This design was run with modified .lib files in place of the original ASAP7 PDK's. Gate delays, capacitances and power were changed (see the excerpt below), so these are not the results of the original ASAP7. The PDK's .lef, .gds and wire RC files are unchanged.

**src/rtl/stage_round_ctrl.sv**
```systemverilog
// rtl/stage_round_ctrl.sv - game-round sequencer for the jump game
//
// Purpose: drives the stage-fall animator (generate_en/update/fall_en),
// runs the key-charge / jump / landing-judge loop, accumulates the score
// and flags game over.
//
// Ports:
//   clk, rst          system clock, asynchronous active-high reset
//   start             one-cycle start/restart request (IDLE only)
//   key               debounced jump key level, 1 = pressed
//   pulse             one-cycle frame tick
//   fall_fin          stage fall complete (FALL only)
//   jump_fin          jump trajectory complete (JUMP only)
//   land_ok           landed on stage, valid with jump_fin
//   land_center       landed in centre zone, valid with land_ok
//   generate_en       load initial stage, high for the GEN cycle
//   update            restart fall, high for the UPDATE cycle
//   fall_en           animator enable, high throughout FALL
//   jump_start        high for the first JUMP cycle
//   jump_en           high throughout JUMP
//   jump_power        charge latched at key release
//   charge            live charge value
//   score             current score
//   game_over         round lost (held in IDLE)
//   fall_err          sticky: FALL left via timeout
//   state             FSM state code
//
// Optional feature macro: PERFECT_BONUS_EN (centre landings score +2).

module stage_round_ctrl #(
  parameter int CHARGE_W     = 8,
  parameter int CHARGE_MAX   = 200,
  parameter int SCORE_W      = 10,
  parameter int FALL_TIMEOUT = 120
) (
  input  logic                clk,
  input  logic                rst,
  input  logic                start,
  input  logic                key,
  input  logic                pulse,
  input  logic                fall_fin,
  input  logic                jump_fin,
  input  logic                land_ok,
  input  logic                land_center,
  output logic                generate_en,
  output logic                update,
  output logic                fall_en,
  output logic                jump_start,
  output logic                jump_en,
  output logic [CHARGE_W-1:0] jump_power,
  output logic [CHARGE_W-1:0] charge,
  output logic [SCORE_W-1:0]  score,
  output logic                game_over,
  output logic                fall_err,
  output logic [2:0]          state
);

  localparam int TO_W = $clog2(FALL_TIMEOUT + 1);

`ifdef PERFECT_BONUS_EN
  localparam logic BONUS_ON = 1'b1;
`else
  localparam logic BONUS_ON = 1'b0;
`endif

  typedef enum logic [2:0] {
    S_IDLE     = 3'd0,
    S_GEN      = 3'd1,
    S_WAIT_KEY = 3'd2,
    S_CHARGE   = 3'd3,
    S_JUMP     = 3'd4,
    S_JUDGE    = 3'd5,
    S_UPDATE   = 3'd6,
    S_FALL     = 3'd7
  } state_t;

  state_t              state_q, state_d;
  logic                key_prev_q, key_prev_d;
  logic [TO_W-1:0]     to_cnt_q, to_cnt_d;
  logic                land_ok_q, land_ok_d;
  logic                land_center_q, land_center_d;
  logic [CHARGE_W-1:0] charge_q, charge_d;
  logic [CHARGE_W-1:0] jump_power_q, jump_power_d;
  logic [SCORE_W-1:0]  score_q, score_d;
  logic                game_over_q, game_over_d;
  logic                fall_err_q, fall_err_d;
  logic                generate_en_q, generate_en_d;
  logic                update_q, update_d;
  logic                fall_en_q, fall_en_d;
  logic                jump_start_q, jump_start_d;
  logic                jump_en_q, jump_en_d;

  logic [CHARGE_W-1:0] charge_next;
  logic [TO_W-1:0]     to_cnt_next;
  logic [1:0]          score_step;
  logic [SCORE_W:0]    score_sum;

  always_comb begin
    state_d       = state_q;
    key_prev_d    = key;
    to_cnt_d      = to_cnt_q;
    land_ok_d     = land_ok_q;
    land_center_d = land_center_q;
    charge_d      = charge_q;
    jump_power_d  = jump_power_q;
    score_d       = score_q;
    game_over_d   = game_over_q;
    fall_err_d    = fall_err_q;

    // A pulse coinciding with key release still counts before latching.
    if (pulse && (charge_q < CHARGE_W'(CHARGE_MAX)))
      charge_next = charge_q + CHARGE_W'(1);
    else
      charge_next = charge_q;

    to_cnt_next = pulse ? to_cnt_q + TO_W'(1) : to_cnt_q;

    score_step = (BONUS_ON && land_center_q) ? 2'd2 : 2'd1;
    score_sum  = {1'b0, score_q} + {{(SCORE_W - 1){1'b0}}, score_step};

    case (state_q)
      S_IDLE: begin
        if (start) begin
          state_d     = S_GEN;
          score_d     = '0;
          game_over_d = 1'b0;
          fall_err_d  = 1'b0;
        end
      end
      S_GEN: state_d = S_WAIT_KEY;
      S_WAIT_KEY: begin
        // Edge detect: a key still held from earlier must be released first.
        if (key && !key_prev_q) begin
          state_d  = S_CHARGE;
          charge_d = '0;
        end
      end
      S_CHARGE: begin
        charge_d = charge_next;
        if (!key) begin
          state_d      = S_JUMP;
          jump_power_d = charge_next;
        end
      end
      S_JUMP: begin
        if (jump_fin) begin
          state_d       = S_JUDGE;
          land_ok_d     = land_ok;
          land_center_d = land_center;
        end
      end
      S_JUDGE: begin
        if (land_ok_q) begin
          state_d = S_UPDATE;
          score_d = score_sum[SCORE_W] ? '1 : score_sum[SCORE_W-1:0];
        end else begin
          state_d     = S_IDLE;
          game_over_d = 1'b1;
        end
      end
      S_UPDATE: begin
        state_d  = S_FALL;
        to_cnt_d = '0;
      end
      S_FALL: begin
        to_cnt_d = to_cnt_next;
        if (fall_fin) begin
          state_d = S_WAIT_KEY;
        end else if (to_cnt_next >= TO_W'(FALL_TIMEOUT)) begin
          state_d    = S_WAIT_KEY;
          fall_err_d = 1'b1;
        end
      end
      default: state_d = S_IDLE;
    endcase

    // Strobes are registered off the next state so each is high exactly
    // for the cycle(s) the FSM occupies the matching state.
    generate_en_d = (state_d == S_GEN);
    update_d      = (state_d == S_UPDATE);
    fall_en_d     = (state_d == S_FALL);
    jump_en_d     = (state_d == S_JUMP);
    jump_start_d  = (state_d == S_JUMP) && (state_q == S_CHARGE);
  end

  always_ff @(posedge clk or posedge rst) begin
    if (rst) begin
      state_q       <= S_IDLE;
      key_prev_q    <= 1'b0;
      to_cnt_q      <= '0;
      land_ok_q     <= 1'b0;
      land_center_q <= 1'b0;
      charge_q      <= '0;
      jump_power_q  <= '0;
      score_q       <= '0;
      game_over_q   <= 1'b0;
      fall_err_q    <= 1'b0;
      generate_en_q <= 1'b0;
      update_q      <= 1'b0;
      fall_en_q     <= 1'b0;
      jump_start_q  <= 1'b0;
      jump_en_q     <= 1'b0;
    end else begin
      state_q       <= state_d;
      key_prev_q    <= key_prev_d;
      to_cnt_q      <= to_cnt_d;
      land_ok_q     <= land_ok_d;
      land_center_q <= land_center_d;
      charge_q      <= charge_d;
      jump_power_q  <= jump_power_d;
      score_q       <= score_d;
      game_over_q   <= game_over_d;
      fall_err_q    <= fall_err_d;
      generate_en_q <= generate_en_d;
      update_q      <= update_d;
      fall_en_q     <= fall_en_d;
      jump_start_q  <= jump_start_d;
      jump_en_q     <= jump_en_d;
    end
  end

  assign generate_en = generate_en_q;
  assign update      = update_q;
  assign fall_en     = fall_en_q;
  assign jump_start  = jump_start_q;
  assign jump_en     = jump_en_q;
  assign jump_power  = jump_power_q;
  assign charge      = charge_q;
  assign score       = score_q;
  assign game_over   = game_over_q;
  assign fall_err    = fall_err_q;
  assign state       = state_q;

endmodule

```
**config.mk**
```make
export PLATFORM = asap7
export DESIGN_NAME = stage_round_ctrl
export DESIGN_NICKNAME = d
export VERILOG_FILES = /design/src/rtl/stage_round_ctrl.sv
export SDC_FILE = /design/constraint.sdc
export NUM_CORES = 1
export LEC_CHECK = 0
export BUFFER_PORTS_ARGS = -buffer_cell BUFx2_ASAP7_75t_R
export CORE_MARGIN = 1
export CORE_UTILIZATION = 50
export CORNER = TC
export CTS_CLUSTER_DIAMETER = 40
export CTS_CLUSTER_SIZE = 24
export DETAILED_ROUTE_END_ITERATION = 10
export PLACE_DENSITY = 0.79
export SLEW_MARGIN = 5
export SYNTH_ARGS = -nofsm -noshare
export SYNTH_HDL_FRONTEND = slang
export SYNTH_SLANG_ARGS = --single-unit
export TC_NLDM_LIB_FILES = /design/modified/asap7sc7p5t_AO_RVT_TT_nldm_211120.lib /design/modified/asap7sc7p5t_INVBUF_RVT_TT_nldm_220122.lib /design/modified/asap7sc7p5t_OA_RVT_TT_nldm_211120.lib /design/modified/asap7sc7p5t_SIMPLE_RVT_TT_nldm_211120.lib /design/modified/asap7sc7p5t_SEQ_RVT_TT_nldm_220123.lib
```
**constraint.sdc**
```tcl
# times in ps, capacitances in fF
create_clock -name clk -period 230 [get_ports clk]
set_input_delay 46 -clock clk [delete_from_list [all_inputs] [get_ports clk]]
set_output_delay 46 -clock clk [all_outputs]
set_load 2 [all_outputs]
```
**asap7_excerpts/config.mk**
```make
# From asap7/config.mk (excerpt)
# The design's config.mk overrides what is set with ?=.
export DONT_USE_CELLS          = *x1p*_ASAP7* *xp*_ASAP7*
export DONT_USE_CELLS          += SDF* ICG*
export IO_PLACER_H             ?= M4
export IO_PLACER_V             ?= M5
export PLACE_DENSITY ?= 0.60
export MIN_ROUTING_LAYER       ?= M2
export MIN_CLK_ROUTING_LAYER   ?= M4
export MAX_ROUTING_LAYER       ?= M7
```
**asap7_excerpts/tech.lef**
```lef
# From asap7/lef/asap7_tech_1x_201209.lef (excerpt)
LAYER M1
  TYPE ROUTING ;
  DIRECTION VERTICAL ;
  PITCH 0.036 ;
  WIDTH 0.018 ;
END M1
LAYER M2
  TYPE ROUTING ;
  DIRECTION HORIZONTAL ;
  WIDTH 0.018 ;
  PITCH 0.045 0.036 ;
END M2
LAYER M3
  TYPE ROUTING ;
  DIRECTION VERTICAL ;
  PITCH 0.036 ;
  WIDTH 0.018 ;
END M3
LAYER M4
  TYPE ROUTING ;
  DIRECTION HORIZONTAL ;
  PITCH 0.048 ;
  WIDTH 0.024 ;
END M4
LAYER M5
  TYPE ROUTING ;
  DIRECTION VERTICAL ;
  PITCH 0.048 ;
  WIDTH 0.024 ;
END M5
LAYER M6
  TYPE ROUTING ;
  DIRECTION HORIZONTAL ;
  PITCH 0.064 ;
  WIDTH 0.032 ;
END M6
LAYER M7
  TYPE ROUTING ;
  DIRECTION VERTICAL ;
  PITCH 0.064 ;
  WIDTH 0.032 ;
  TYPE ROUTING ;
  DIRECTION VERTICAL ;
END M7
# From asap7/lef/asap7sc7p5t_28_R_1x_220121a.lef (excerpt)
SITE asap7sc7p5t
  CLASS CORE ;
  SIZE 0.054 BY 0.270 ;
END asap7sc7p5t
```
**asap7_excerpts/setRC.tcl**
```tcl
# From asap7/setRC.tcl (excerpt)
# Resistance in kohm and capacitance in fF, per um of wire. Final timing uses extracted values instead.
set_layer_rc -layer M2 -resistance 4.62311E-02 -capacitance 1.84542E-01
set_layer_rc -layer M3 -resistance 3.63251E-02 -capacitance 1.53955E-01
set_layer_rc -layer M4 -resistance 2.03083E-02 -capacitance 1.89434E-01
set_layer_rc -layer M5 -resistance 1.93005E-02 -capacitance 1.71593E-01
set_layer_rc -layer M6 -resistance 1.18619E-02 -capacitance 1.76146E-01
set_layer_rc -layer M7 -resistance 1.25311E-02 -capacitance 1.47030E-01
set_wire_rc -signal -resistance 3.23151E-02 -capacitance 1.73323E-01
set_wire_rc -clock -resistance 5.13971E-02 -capacitance 1.44549E-01
```
**asap7_excerpts/modified/cells.lib**
```liberty
/* modified .lib (not the original values) */
/* Excerpt of the modified library that the flow read. Cells: for some kinds of gate, the type with
   the most instances after synthesis (run 1). It also covers part of the worst setup path after
   synthesis (run 1). Delay tables are given for some arcs of that path, cut to the rows and columns
   near its slews and loads. Further tables are examples, with their first few index points only.
   Units and nominal conditions, the same in each file, are given once. Other cells, attributes and
   tables are omitted. */
/* /design/modified/asap7sc7p5t_AO_RVT_TT_nldm_211120.lib (modified) */
library (asap7sc7p5t_AO_RVT_TT_nldm_211120) {
  delay_model : table_lookup;
  capacitive_load_unit (1,ff);
  leakage_power_unit : "1pW";
  time_unit : "1ps";
  voltage_unit : "1V";
  nom_voltage : 0.7;
  lu_table_template (delay_template_7x7_x1) {
    variable_1 : input_net_transition;
    variable_2 : total_output_net_capacitance;
  }
  power_lut_template (power_template_7x7_x1) {
    variable_1 : input_transition_time;
    variable_2 : total_output_net_capacitance;
  }
  cell (AO21x1_ASAP7_75t_R) {
    area : 0.08748;
    leakage_power () {
      value : 72.7998;
    }
    pin (Y) {
      direction : output;
      function : "(A1 * A2) + (B)";
      timing () {
        related_pin : "A1";
        timing_sense : positive_unate;
        timing_type : combinational;
        cell_rise (delay_template_7x7_x1) {
          index_1 ("5, 10, 20");
          index_2 ("0.72, 1.44, 2.88");
          values ( \
            "14.9774, 17.917, 23.2587", \
            "15.9726, 18.9108, 24.2476", \
            "17.8006, 20.742, 26.0896" \
          );
        }
      }
      internal_power () {
        related_pin : "B";
        when : "(!A1 * !A2)";
        rise_power (power_template_7x7_x1) {
          index_1 ("5, 10, 20");
          index_2 ("0.72, 1.44");
          values ( \
            "0.15464, 0.160843", \
            "0.148275, 0.154128", \
            "0.142039, 0.146971" \
          );
        }
      }
    }
    pin (A1) {
      direction : input;
      capacitance : 0.400338;
      rise_capacitance : 0.400338;
      fall_capacitance : 0.394185;
    }
    pin (A2) {
      direction : input;
      capacitance : 0.410414;
      rise_capacitance : 0.410414;
      fall_capacitance : 0.410119;
    }
    pin (B) {
      direction : input;
      capacitance : 0.410931;
      rise_capacitance : 0.406447;
      fall_capacitance : 0.410931;
    }
  }
}
/* /design/modified/asap7sc7p5t_INVBUF_RVT_TT_nldm_220122.lib (modified) */
library (asap7sc7p5t_INVBUF_RVT_TT_nldm_211120) {
  lu_table_template (delay_template_7x7_x1) {
    variable_1 : input_net_transition;
    variable_2 : total_output_net_capacitance;
  }
  power_lut_template (power_template_7x7_x1) {
    variable_1 : input_transition_time;
    variable_2 : total_output_net_capacitance;
  }
  cell (BUFx2_ASAP7_75t_R) {
    area : 0.0729;
    leakage_power () {
      value : 76.3986;
    }
    pin (Y) {
      direction : output;
      function : "A";
    }
    pin (A) {
      direction : input;
      capacitance : 0.379338;
      rise_capacitance : 0.379338;
      fall_capacitance : 0.379303;
    }
  }
  cell (BUFx3_ASAP7_75t_R) {
    area : 0.08748;
    pin (Y) {
      direction : output;
      function : "A";
      timing () {
        related_pin : "A";
        timing_sense : positive_unate;
        timing_type : combinational;
        cell_rise (delay_template_7x7_x1) {
          index_1 ("5, 10, 20");
          index_2 ("1.44, 2.88");
          values ( \
            "11.6553, 13.4847", \
            "13.0021, 14.8224", \
            "15.5035, 17.3057" \
          );
        }
      }
    }
    pin (A) {
      direction : input;
      capacitance : 0.447009;
      rise_capacitance : 0.447009;
      fall_capacitance : 0.446992;
    }
  }
  cell (INVx1_ASAP7_75t_R) {
    area : 0.04374;
    leakage_power () {
      value : 55.7631;
    }
    pin (Y) {
      direction : output;
      function : "!A";
      timing () {
        related_pin : "A";
        timing_sense : negative_unate;
        timing_type : combinational;
        cell_rise (delay_template_7x7_x1) {
          index_1 ("5, 10");
          index_2 ("0.72, 1.44, 2.88");
          values ( \
            "5.52572, 7.873, 12.4604", \
            "6.95949, 9.29272, 13.8503" \
          );
        }
      }
      internal_power () {
        related_pin : "A";
        rise_power (power_template_7x7_x1) {
          index_1 ("5, 10");
          index_2 ("0.72, 1.44, 2.88");
          values ( \
            "0.222484, 0.228305, 0.232238", \
            "0.212714, 0.218206, 0.219887" \
          );
        }
      }
    }
    pin (A) {
      direction : input;
      capacitance : 0.675722;
      rise_capacitance : 0.675722;
      fall_capacitance : 0.675415;
    }
  }
}
/* /design/modified/asap7sc7p5t_OA_RVT_TT_nldm_211120.lib (modified) */
library (asap7sc7p5t_OA_RVT_TT_nldm_211120) {
  lu_table_template (delay_template_7x7_x1) {
    variable_1 : input_net_transition;
    variable_2 : total_output_net_capacitance;
  }
  cell (OA211x2_ASAP7_75t_R) {
    area : 0.11664;
    pin (Y) {
      direction : output;
      function : "(A1 * B * C) + (A2 * B * C)";
      timing () {
        related_pin : "A1";
        timing_sense : positive_unate;
        timing_type : combinational;
        cell_rise (delay_template_7x7_x1) {
          index_1 ("10, 20, 40");
          index_2 ("1.44, 2.88");
          values ( \
            "21.1322, 24.3283", \
            "23.492, 26.6766", \
            "27.9096, 31.1071" \
          );
        }
      }
    }
    pin (A1) {
      direction : input;
      capacitance : 0.385593;
      rise_capacitance : 0.381667;
      fall_capacitance : 0.385593;
    }
    pin (A2) {
      direction : input;
      capacitance : 0.408357;
      rise_capacitance : 0.408154;
      fall_capacitance : 0.408357;
    }
    pin (B) {
      direction : input;
      capacitance : 0.311111;
      rise_capacitance : 0.311111;
      fall_capacitance : 0.306164;
    }
    pin (C) {
      direction : input;
      capacitance : 0.319519;
      rise_capacitance : 0.319519;
      fall_capacitance : 0.312726;
    }
  }
  cell (OAI21x1_ASAP7_75t_R) {
    area : 0.11664;
    leakage_power () {
      value : 145.688;
    }
    pin (Y) {
      direction : output;
      function : "(!A1 * !A2) + (!B)";
    }
    pin (A1) {
      direction : input;
      capacitance : 0.878796;
      rise_capacitance : 0.878796;
      fall_capacitance : 0.86667;
    }
    pin (A2) {
      direction : input;
      capacitance : 0.752473;
      rise_capacitance : 0.752473;
      fall_capacitance : 0.752413;
    }
    pin (B) {
      direction : input;
      capacitance : 0.988045;
      rise_capacitance : 0.986355;
      fall_capacitance : 0.988045;
    }
  }
}
/* /design/modified/asap7sc7p5t_SIMPLE_RVT_TT_nldm_211120.lib (modified) */
library (asap7sc7p5t_SIMPLE_RVT_TT_nldm_211120) {
  lu_table_template (delay_template_7x7_x1) {
    variable_1 : input_net_transition;
    variable_2 : total_output_net_capacitance;
  }
  cell (AND3x1_ASAP7_75t_R) {
    area : 0.08748;
    leakage_power () {
      value : 64.4864;
    }
    pin (Y) {
      direction : output;
      function : "(A * B * C)";
      timing () {
        related_pin : "A";
        timing_sense : positive_unate;
        timing_type : combinational;
        cell_rise (delay_template_7x7_x1) {
          index_1 ("5, 10");
          index_2 ("0.72, 1.44");
          values ( \
            "15.7703, 18.4936", \
            "16.7033, 19.4607" \
          );
        }
      }
    }
    pin (A) {
      direction : input;
      capacitance : 0.613345;
      rise_capacitance : 0.612666;
      fall_capacitance : 0.613345;
    }
    pin (B) {
      direction : input;
      capacitance : 0.575136;
      rise_capacitance : 0.575136;
      fall_capacitance : 0.562745;
    }
    pin (C) {
      direction : input;
      capacitance : 0.574382;
      rise_capacitance : 0.574382;
      fall_capacitance : 0.560848;
    }
  }
  cell (NAND2x1_ASAP7_75t_R) {
    area : 0.08748;
    leakage_power () {
      value : 64.7772;
    }
    pin (Y) {
      direction : output;
      function : "(!A) + (!B)";
    }
    pin (A) {
      direction : input;
      capacitance : 0.762441;
      rise_capacitance : 0.762441;
      fall_capacitance : 0.734558;
    }
    pin (B) {
      direction : input;
      capacitance : 0.762555;
      rise_capacitance : 0.761409;
      fall_capacitance : 0.762555;
    }
  }
  cell (NAND2x2_ASAP7_75t_R) {
    area : 0.1458;
    pin (Y) {
      direction : output;
      function : "(!A) + (!B)";
      timing () {
        related_pin : "B";
        timing_sense : negative_unate;
        timing_type : combinational;
        cell_rise (delay_template_7x7_x1) {
          index_1 ("5, 10, 20");
          index_2 ("1.44, 2.88");
          values ( \
            "10.5269, 14.3141", \
            "12.6629, 16.4152", \
            "16.5445, 20.8107" \
          );
        }
      }
    }
    pin (A) {
      direction : input;
      capacitance : 1.47998;
      rise_capacitance : 1.47998;
      fall_capacitance : 1.42261;
    }
    pin (B) {
      direction : input;
      capacitance : 1.57043;
      rise_capacitance : 1.56937;
      fall_capacitance : 1.57043;
    }
  }
  cell (NOR2x1_ASAP7_75t_R) {
    area : 0.08748;
    leakage_power () {
      value : 65.6502;
    }
    pin (Y) {
      direction : output;
      function : "(!A * !B)";
      timing () {
        related_pin : "A";
        timing_sense : negative_unate;
        timing_type : combinational;
        cell_rise (delay_template_7x7_x1) {
          index_1 ("5, 10");
          index_2 ("0.72, 1.44, 2.88");
          values ( \
            "6.55228, 8.53302, 12.4351", \
            "7.6138, 9.61018, 13.5326" \
          );
        }
      }
    }
    pin (A) {
      direction : input;
      capacitance : 0.901224;
      rise_capacitance : 0.867369;
      fall_capacitance : 0.901224;
    }
    pin (B) {
      direction : input;
      capacitance : 0.915462;
      rise_capacitance : 0.915462;
      fall_capacitance : 0.913239;
    }
  }
  cell (OR3x1_ASAP7_75t_R) {
    area : 0.08748;
    leakage_power () {
      value : 58.284;
    }
    pin (Y) {
      direction : output;
      function : "(A) + (B) + (C)";
    }
    pin (A) {
      direction : input;
      capacitance : 0.621084;
      rise_capacitance : 0.621084;
      fall_capacitance : 0.618883;
    }
    pin (B) {
      direction : input;
      capacitance : 0.580715;
      rise_capacitance : 0.56883;
      fall_capacitance : 0.580715;
    }
    pin (C) {
      direction : input;
      capacitance : 0.581015;
      rise_capacitance : 0.568022;
      fall_capacitance : 0.581015;
    }
  }
  cell (OR4x1_ASAP7_75t_R) {
    area : 0.10206;
    pin (Y) {
      direction : output;
      function : "(A) + (B) + (C) + (D)";
      timing () {
        related_pin : "D";
        timing_sense : positive_unate;
        timing_type : combinational;
        cell_fall (delay_template_7x7_x1) {
          index_1 ("20, 40");
          index_2 ("0.72, 1.44");
          values ( \
            "24.9159, 27.4857", \
            "27.0656, 29.6279" \
          );
        }
      }
    }
    pin (A) {
      direction : input;
      capacitance : 0.625984;
      rise_capacitance : 0.625984;
      fall_capacitance : 0.622123;
    }
    pin (B) {
      direction : input;
      capacitance : 0.579448;
      rise_capacitance : 0.568128;
      fall_capacitance : 0.579448;
    }
    pin (C) {
      direction : input;
      capacitance : 0.575166;
      rise_capacitance : 0.56388;
      fall_capacitance : 0.575166;
    }
    pin (D) {
      direction : input;
      capacitance : 0.595594;
      rise_capacitance : 0.582532;
      fall_capacitance : 0.595594;
    }
  }
  cell (TIEHIx1_ASAP7_75t_R) {
    area : 0.04374;
    leakage_power () {
      value : 0.640088;
    }
    pin (H) {
      direction : output;
      function : "1";
    }
  }
  cell (XNOR2x1_ASAP7_75t_R) {
    area : 0.17496;
    leakage_power () {
      value : 209.113;
    }
    pin (Y) {
      direction : output;
      function : "(A * B) + (!A * !B)";
      timing () {
        related_pin : "A";
        timing_sense : positive_unate;
        timing_type : combinational;
        when : "B";
        cell_rise (delay_template_7x7_x1) {
          index_1 ("5, 10, 20");
          index_2 ("0.72, 1.44");
          values ( \
            "16.9637, 18.876", \
            "18.227, 20.0553", \
            "20.982, 22.8011" \
          );
        }
      }
    }
    pin (A) {
      direction : input;
      capacitance : 1.53476;
      rise_capacitance : 1.50122;
      fall_capacitance : 1.53476;
    }
    pin (B) {
      direction : input;
      capacitance : 1.53151;
      rise_capacitance : 1.52049;
      fall_capacitance : 1.53151;
    }
  }
}
/* /design/modified/asap7sc7p5t_SEQ_RVT_TT_nldm_220123.lib (modified) */
library (asap7sc7p5t_SEQ_RVT_TT_nldm_220123) {
  lu_table_template (delay_template_7x7) {
    variable_1 : input_net_transition;
    variable_2 : total_output_net_capacitance;
  }
  power_lut_template (passive_power_template_7x1) {
    variable_1 : input_transition_time;
  }
  cell (DFFASRHQNx1_ASAP7_75t_R) {
    area : 0.37908;
    leakage_power () {
      value : 207.76;
    }
    pin (QN) {
      direction : output;
      function : "IQN";
      timing () {
        related_pin : "CLK";
        timing_sense : non_unate;
        timing_type : rising_edge;
        cell_fall (delay_template_7x7) {
          index_1 ("5, 10, 20");
          index_2 ("1.44, 2.88, 5.76");
          values ( \
            "44.1811, 51.0842, 61.2904", \
            "45.492, 52.3985, 62.6046", \
            "48.0448, 54.9527, 65.1607" \
          );
        }
      }
    }
    pin (CLK) {
      direction : input;
      capacitance : 0.370319;
      rise_capacitance : 0.370319;
      fall_capacitance : 0.368877;
      internal_power () {
        when : "(!D * !RESETN * !SETN * !QN)";
        rise_power (passive_power_template_7x1) {
          index_1 ("5, 10");
          values ( \
            "0.309736, 0.306365" \
          );
        }
      }
    }
    pin (D) {
      direction : input;
      capacitance : 0.449343;
      rise_capacitance : 0.449343;
      fall_capacitance : 0.447004;
    }
    pin (RESETN) {
      direction : input;
      capacitance : 0.591832;
      rise_capacitance : 0.591832;
      fall_capacitance : 0.589859;
    }
    pin (SETN) {
      direction : input;
      capacitance : 0.86356;
      rise_capacitance : 0.861792;
      fall_capacitance : 0.86356;
    }
    ff (IQN,IQNN) {
      clear : "!SETN";
      clocked_on : "CLK";
      next_state : "!D";
      preset : "!RESETN";
    }
  }
}
```
(results with the modified .lib)
; ---- The excerpt's cells in the synthesized netlist (run 1)
[synth_cells_by_type]
columns = cell, count, total_area_um2
row1 = INVx1, 46, 2.012
row2 = DFFASRHQNx1, 45, 17.059
row3 = AO21x1, 31, 2.712
row4 = BUFx2, 19, 1.385
row5 = NOR2x1, 14, 1.225
row6 = OR3x1, 12, 1.050
row7 = OAI21x1, 11, 1.283
row8 = AND3x1, 11, 0.962
row9 = OA211x2, 10, 1.166
row10 = OR4x1, 9, 0.919
row11 = BUFx3, 7, 0.612
row12 = NAND2x1, 6, 0.525
row13 = XNOR2x1, 2, 0.350
row14 = NAND2x2, 2, 0.292
row15 = TIEHIx1, 1, 0.044
row16 = other types (23), 66, 7.698
row17 = all cells, 292, 39.293

; ---- Cell delays on the worst setup path before layout (run 1)
; No wires, ideal clock.
[synth_launch]
kind = register -> register
launch_clk_at_ps = 0.0
[synth_arcs]
columns = cell, arc, edges, input_transition_ps, load_fF, arc_delay_ps
row1 = DFFASRHQNx1, CLK -> QN, rise -> fall, 0.0, 2.79, 49.3
row2 = OR4x1, D -> Y, fall -> fall, 28.5, 0.58, 25.3
row3 = OR4x1, C -> Y, fall -> fall, 8.3, 2.52, 28.8
row4 = OR3x2, C -> Y, fall -> fall, 16.7, 4.05, 28.0
row5 = NAND2x2, B -> Y, fall -> rise, 14.9, 1.55, 14.9
row6 = OA211x2, A1 -> Y, rise -> rise, 16.9, 0.45, 20.6
row7 = BUFx3, A -> Y, rise -> rise, 7.9, 0.45, 11.2
[synth_path_end]
arrival_ps = 178.0
t_required_ps = 216.2
setup_slack_ps = 38.2

(results with the modified .lib)
==> results of run 1 <==
layout by cell type, fill, tap and decap left out, types with 8 or more instances in the layout:
| cell type | synthesis | routed |
|---|---|---|
| OR3x1 | 12 | 12 |
| OA211x2 | 10 | 10 |
| OR4x1 | 9 | 9 |
| OA21x2 | 8 | 8 |
| AO21x1 | 31 | 31 |
| OR2x2 | 10 | 10 |
| OAI21x1 | 11 | 11 |
| INVx1 | 46 | 46 |
| NOR2x1 | 14 | 14 |
| DFFASRHQNx1 | 45 | 45 |
| AND3x1 | 11 | 11 |
| BUFx2 | 19 | 48 |
| TIEHIx1 | 1 | 45 |
cell type report:
type                            instances  area [um^2]  share of cell area
Clock buffer                            6        0.481              0.0109
Clock inverter                          2        0.131             0.00298
Inverter                               51         2.36              0.0536
Multi-Input combinational cell        160         16.5               0.375
Sequential cell                        45         17.1               0.387
Tap cell                               64         1.87              0.0423
Tie cell                               45         1.97              0.0447
Timing Repair Buffer                   49         3.66              0.0830
worst reg2reg max path: cells and delay by family (launching register included):
family | cells | stage delay (ps)
AO/OA/AOI/OAI | 1 | 18
buffers and inverters | 2 | 43
flip-flops | 1 | 67
AND/OR/NAND/NOR | 3 | 58
registers in the layout, summed over array words and instances, names as in the netlist:
name and count:
score 10, charge 8, jump_power 8, to_cnt_q 7, state 3, fall_en 1, fall_err 1, game_over 1
generate_en 1, jump_en 1, jump_start 1, key_prev_q 1, land_ok_q 1, update 1
per-layer routing:
metal	track usage	vias up	part of all wire
M7	0	-	0
M6	0	0	0
M5	0.0174	0	0.027
M4	0.0227	26	0.11
M3	0.137	157	0.49
M2	0.160	1468	0.37
M1	-	1025	-
cells by family (layout without fill, tap and decap cells):
family,after synthesis,count (layout),share of synthesized area
xor gates and xnor gates,5,5,0.0212
AOI/OAI and AO/OA,74,74,0.203
other,1,45,0.00111
buffers and inverters,86,108,0.144
DFF,45,45,0.434
and+or+nand+nor,81,81,0.197
metrics by stage:
stage	utilization	area (um^2)
2_1_floorplan	-	41.2
3_3_place_gp	0.572	43.5
3_5_place_dp	0.572	43.5
4_1_cts	0.580	44.1
5_1_grt	0.580	44.1
6_report	0.580	44.1
worst max path at each step:
| stage | start | to | slack [ps] | depth (start not counted) |
|---|---|---|---|---|
| global route | state[2]$_DFF_PP0_ | state[2] | 11 | 3 |
| finish | state[2]$_DFF_PP0_ | state[2] | 19 | 3 |
| detailed placement | state[0]$_DFF_PP0_ | jump_en$_DFF_PP0_ | 34 | 6 |
| CTS | state[2]$_DFF_PP0_ | state[2] | 18 | 3 |
| global placement | state[0]$_DFF_PP0_ | jump_en$_DFF_PP0_ | 36 | 6 |
| floorplan | score[6]$_DFFE_PP0P_ | score[3]$_DFFE_PP0P_ | 38 | 6 |
power groups by stage:
stage / combinational, mW / sequential, mW / clock, mW
finish: 0.421 / 0.326 / 0.106
global route: 0.442 / 0.330 / 0.114
CTS: 0.423 / 0.326 / 0.109
detailed placement: 0.422 / 0.332 / 0
global placement: 0.420 / 0.332 / 0
floorplan: 0.413 / 0.311 / 0
==> impl_metrics.ini, run 1 <==
[status]
status = finished clean

[floorplanning]
initial_core_util = 0.517
rows = 32
die-height_um = 10.9
dieWidth_um = 10.9
dieArea_um2 = 118
io_pins = 45
core_um2 = 76.0

[yosys]
synth_async_sr_flop_share = 1.00
syn_area_per_cell_um2 = 0.135
synthFlopType = DFFASRHQNx1
post-synth-top-area-cell = DFFASRHQNx1
synth_area_leaders = DFFASRHQNx1, AO21x1, INVx1
yosysSeqAreaShare = 0.434
synth_cell_types = 38
yosys_warnings = 1
yosysMostFrequentCell = INVx1
synth_area_um2 = 39.3
yosys-top-cells-count = INVx1, DFFASRHQNx1, AO21x1
netlist.area_leader.share = 0.434
synthCells = 292
ys_ff_latch = 45

[place]
dp_hpwl_um = 496
portBuffers = 43
pre_cts_ws_ps = 34.5
routabilityCongestion = 0.509
post-place-cells = 414

[clock_network]
clk_latency_ps = 39
hold_buffers = 0
tritoncts = done
htreeDepth = 2
post-cts-setup-buffers = 0
root_buffer = BUFx2
clockBufferDepth = 2
post_cts_resized = 0
cts_sinks = 45
cts_buffers = 5
clk_pin_slew_ps = 28

[sta]
finalHoldViolCount = 0
fin_crit_sh = 0.916
rsz0062_at_grt = no
worst_slack_ps = 19.3
slew_headroom = 0.733
period_needed_ps = 211
timing.fmax_mhz = 4750
skew_ps = 4.68
tightest_slew_ps = 85.4
tns_ps = 0
holdWs_ps = 10.7
maxSlewViolCount = 0
setup_violations = 0

[pwr]
power.share.clock = 0.124
ir_worst_vdd_uv = 5040
swShare = 0.342
pwr-share-seq = 0.382
p_switching_uw = 291
power_density_mw_per_mm2 = 19300
p_total_uw = 853
p_comb_frac = 0.494
p_int_uw = 561
power_leakage_nw = 23.7

[critical_path]
r2r_cells = 6
cpMaxStageDelayCell = DFFASRHQNx1
critPathArrivalTime_ps = 165
path_class = flop to output pin
crit_family = flip-flops
cp_cell_sequence = BUFx3 -> INVx1 -> BUFx2
worst_setup_path_end_kind = output pin
reg2reg_slack_ps = 30
required_ps = 184
crit_fanout = 7
r2r-start = state[0]$_DFF_PP0_
crit_buf_inv = 3
crit_path_start_kind = flop
max_stage_delay_ps = 66
reg2reg_to = charge[4]$_DFFE_PP0P_

[drt]
drc = 0
dr.pass1.iters = 3
wl_m2_um = 244
routed_wl_um = 657
drt_iter0_markers = 70
via_count = 2676
ant_nets = 0
routedWlPerCell_um = 1.56
vias_per_cell = 6.34
m4RoutedLength_um = 69
route.m3.wl_um = 325

[grt]
track_usage = 0.0689
grt_max_degree = 46
grt_pass1_vias = 2485
grt_pass1_wl_mm = 1.10
grt-ovfl-total = 0

[finish]
final_nets = 366
synthToLayoutAreaGrowth_pct = 12.2
drive_above_1_share = 0.299
fill_cells = 433
n_antenna_cell = 0
stdcell_count = 422

[min_path]
hp-class = input pin to flop
hp-start = key
min_path_cells = 1
holdPathEnd = key_prev_q$_DFF_PP0_

[flow_run]
cap_viol_max_count = 0
Power figures use the tool's default switching activity.
==> inputs of run 2 (changes only) <==
--- a/config.mk
+++ b/config.mk
@@ -5,6 +5,7 @@
 export SDC_FILE = /design/constraint.sdc
 export NUM_CORES = 1
 export LEC_CHECK = 0
+export ABC_AREA = 1
 export BUFFER_PORTS_ARGS = -buffer_cell BUFx2_ASAP7_75t_R
 export CORE_MARGIN = 1
 export CORE_UTILIZATION = 50
(results with the modified .lib)
==> run 2 against run 1 <==
Synthesized cell count down 6.8%. Global-route usage about the same. Sequential share of layout area up 1.1 points. Clock skew down 0.77 ps. Utilization up 2.0 points. Combinational power up 36%. First-iteration DRC count down 61%. Via count down 11%. Highest routed layer unchanged.
==> impl_metrics.ini, run 2 <==
[floorplanning]
initial_core_util = 0.519
core_um2 = 71.4
dieArea_um2 = 113
rows = 31
dieWidth_um = 10.6
io_pins = 45
die-height_um = 10.6

[drt]
vias_per_cell = 5.80
routed_wl_um = 599
drt_iter0_markers = 27
ant_nets = 0
via_count = 2384
drc = 0
dr.pass1.iters = 2
routedWlPerCell_um = 1.46

[finish]
fill_cells = 417
largest_reg_flops = 10
stdcell_count = 411
drive_above_1_share = 0.287
layout_commonest_cell = INVx1
final_nets = 357
n_antenna_cell = 0
synthToLayoutAreaGrowth_pct = 15.6
layout_common_cells = INVx1, BUFx2, DFFASRHQNx1, TIEHIx1, OAI21x1

[clock_network]
htreeDepth = 2
clockBufferDepth = 2
hold_buffers = 0
post_cts_resized = 0
tritoncts = done
cts_buffers = 5
root_buffer = BUFx2
cts_sinks = 45
post-cts-setup-buffers = 0
clk_latency_ps = 38
clk_pin_slew_ps = 28

[critical_path]
crit_fanout = 7
required_ps = 254
path_class = flop to flop
crit_path_start_kind = flop
critPathArrivalTime_ps = 221
worst_setup_path_end_kind = flop

[sta]
holdWs_ps = 10.3
maxSlewViolCount = 0
slew_headroom = 0.702
tns_ps = 0
finalHoldViolCount = 0
rsz0062_at_grt = no
fin_crit_sh = 0.855
setup_violations = 0
timing.fmax_mhz = 5090
skew_ps = 3.91
worst_slack_ps = 33.4
tightest_slew_ps = 95.4
period_needed_ps = 197

[place]
portBuffers = 43
routabilityCongestion = 0.534
pre_cts_ws_ps = 35.2
dp_hpwl_um = 467
post-place-cells = 403

[yosys]
yosys.area_share.simple = 0.185
synth-compound-area-share = 0.181
syn_area_per_cell_um2 = 0.136
synth_adder_area_share = 0
netlist.area_leader.share = 0.460
ys_ff_latch = 45
yosysSeqAreaShare = 0.460
synth_area_um2 = 37.1
post-synth-top-area-cell = DFFASRHQNx1
yosys-top-cells-count = INVx1, DFFASRHQNx1, OAI21x1
synthFlopType = DFFASRHQNx1
yosysMostFrequentCell = INVx1
synth_cell_types = 34
synthCells = 272
synth_async_sr_flop_share = 1.00
synth-xor-area-share = 0.0350
synth_comb_area_leader = simple AND/OR/NAND/NOR gates
yosys_warnings = 1
synth_area_leaders = DFFASRHQNx1, OAI21x1, INVx1

[grt]
grt_pass1_vias = 2291
grt_pass1_wl_mm = 1.01
grt_max_degree = 46
track_usage = 0.0693
grt-ovfl-total = 0

[pwr]
ir_worst_vdd_uv = 6080
power_leakage_nw = 22.8
power_density_mw_per_mm2 = 25800

[flow_run]
cap_viol_max_count = 0

[status]
status = finished clean

[min_path]
hp-class = input pin to flop
## run 2: changes by cell type after synthesis, moves of 6 or more
cell,change
XOR2x2,+6
OA211x2,-10
OR4x1,-6
OAI21x1,+14
AO21x1,-17
INVx1,+10
OR2x2,-8
## run 2: final timing paths
path	from	to	slack (ps)	cells past startpoint
setup / recovery	score[2]$_DFFE_PP0P_	score[6]$_DFFE_PP0P_	33	7
hold / removal	key	key_prev_q$_DFF_PP0_	10	1
setup reg to reg	score[2]$_DFFE_PP0P_	score[6]$_DFFE_PP0P_	33	7
hold reg to reg	jump_power[3]$_DFFE_PP0P_	jump_power[3]$_DFFE_PP0P_	42	1
max in group asynchronous	rst	jump_power[2]$_DFFE_PP0P_	169	3
min in group asynchronous	rst	score[2]$_DFFE_PP0P_	31	3
## run 2: layout make-up
| class | instances | area [um^2] | area share |
|---|---|---|---|
| Clock buffer | 7 | 0.554 | 0.0129 |
| Clock inverter | 1 | 0.0583 | 0.00136 |
| Inverter | 64 | 2.96 | 0.0691 |
| Sequential cell | 45 | 17.1 | 0.398 |
| Multi-Input combinational cell | 139 | 14.9 | 0.347 |
| Tie cell | 45 | 1.97 | 0.0459 |
| Timing Repair Buffer | 48 | 3.57 | 0.0834 |
| Tap cell | 62 | 1.81 | 0.0422 |
## run 2: routing by layer
layer	track usage	wire length (um)	vias to the layer above
M1	-	-	943
M2	0.152	222	1286
M3	0.140	295	126
M4	0.0250	60	29
M5	0.0227	21	0
M6	0	0	0
M7	0	0	-
## run 2: kinds of logic after synthesis
logic type | count (synthesis)
simple gates | 71
flops | 45
compound gates | 60
other cells | 1
xor+xnor | 8
buf+inv | 87
## run 2: worst max-delay path: stages (launching register included)
cell         delay (ps)
DFFASRHQNx1          58
OR3x1                26
OR3x1                21
OR3x1                21
NOR2x1                9
AND3x2               30
OAI21x1              10
OAI21x1               6
## run 2: power breakdown
group / total (mW) / switching (mW) / internal, mW
sequential: 0.424 / 0.0823 / 0.341
combinational: 0.574 / 0.250 / 0.324
clock: 0.106 / 0.0633 / 0.0428
## run 2: metrics by stage
step                total power, mW   util  area, um^2
detailed placement             1.01  0.591        42.2
CTS                            1.11  0.600        42.9
global route                   1.15  0.600        42.9
floorplan                     0.941      -        39.0
global placement               1.00  0.591        42.2
finish                         1.10  0.600        42.9
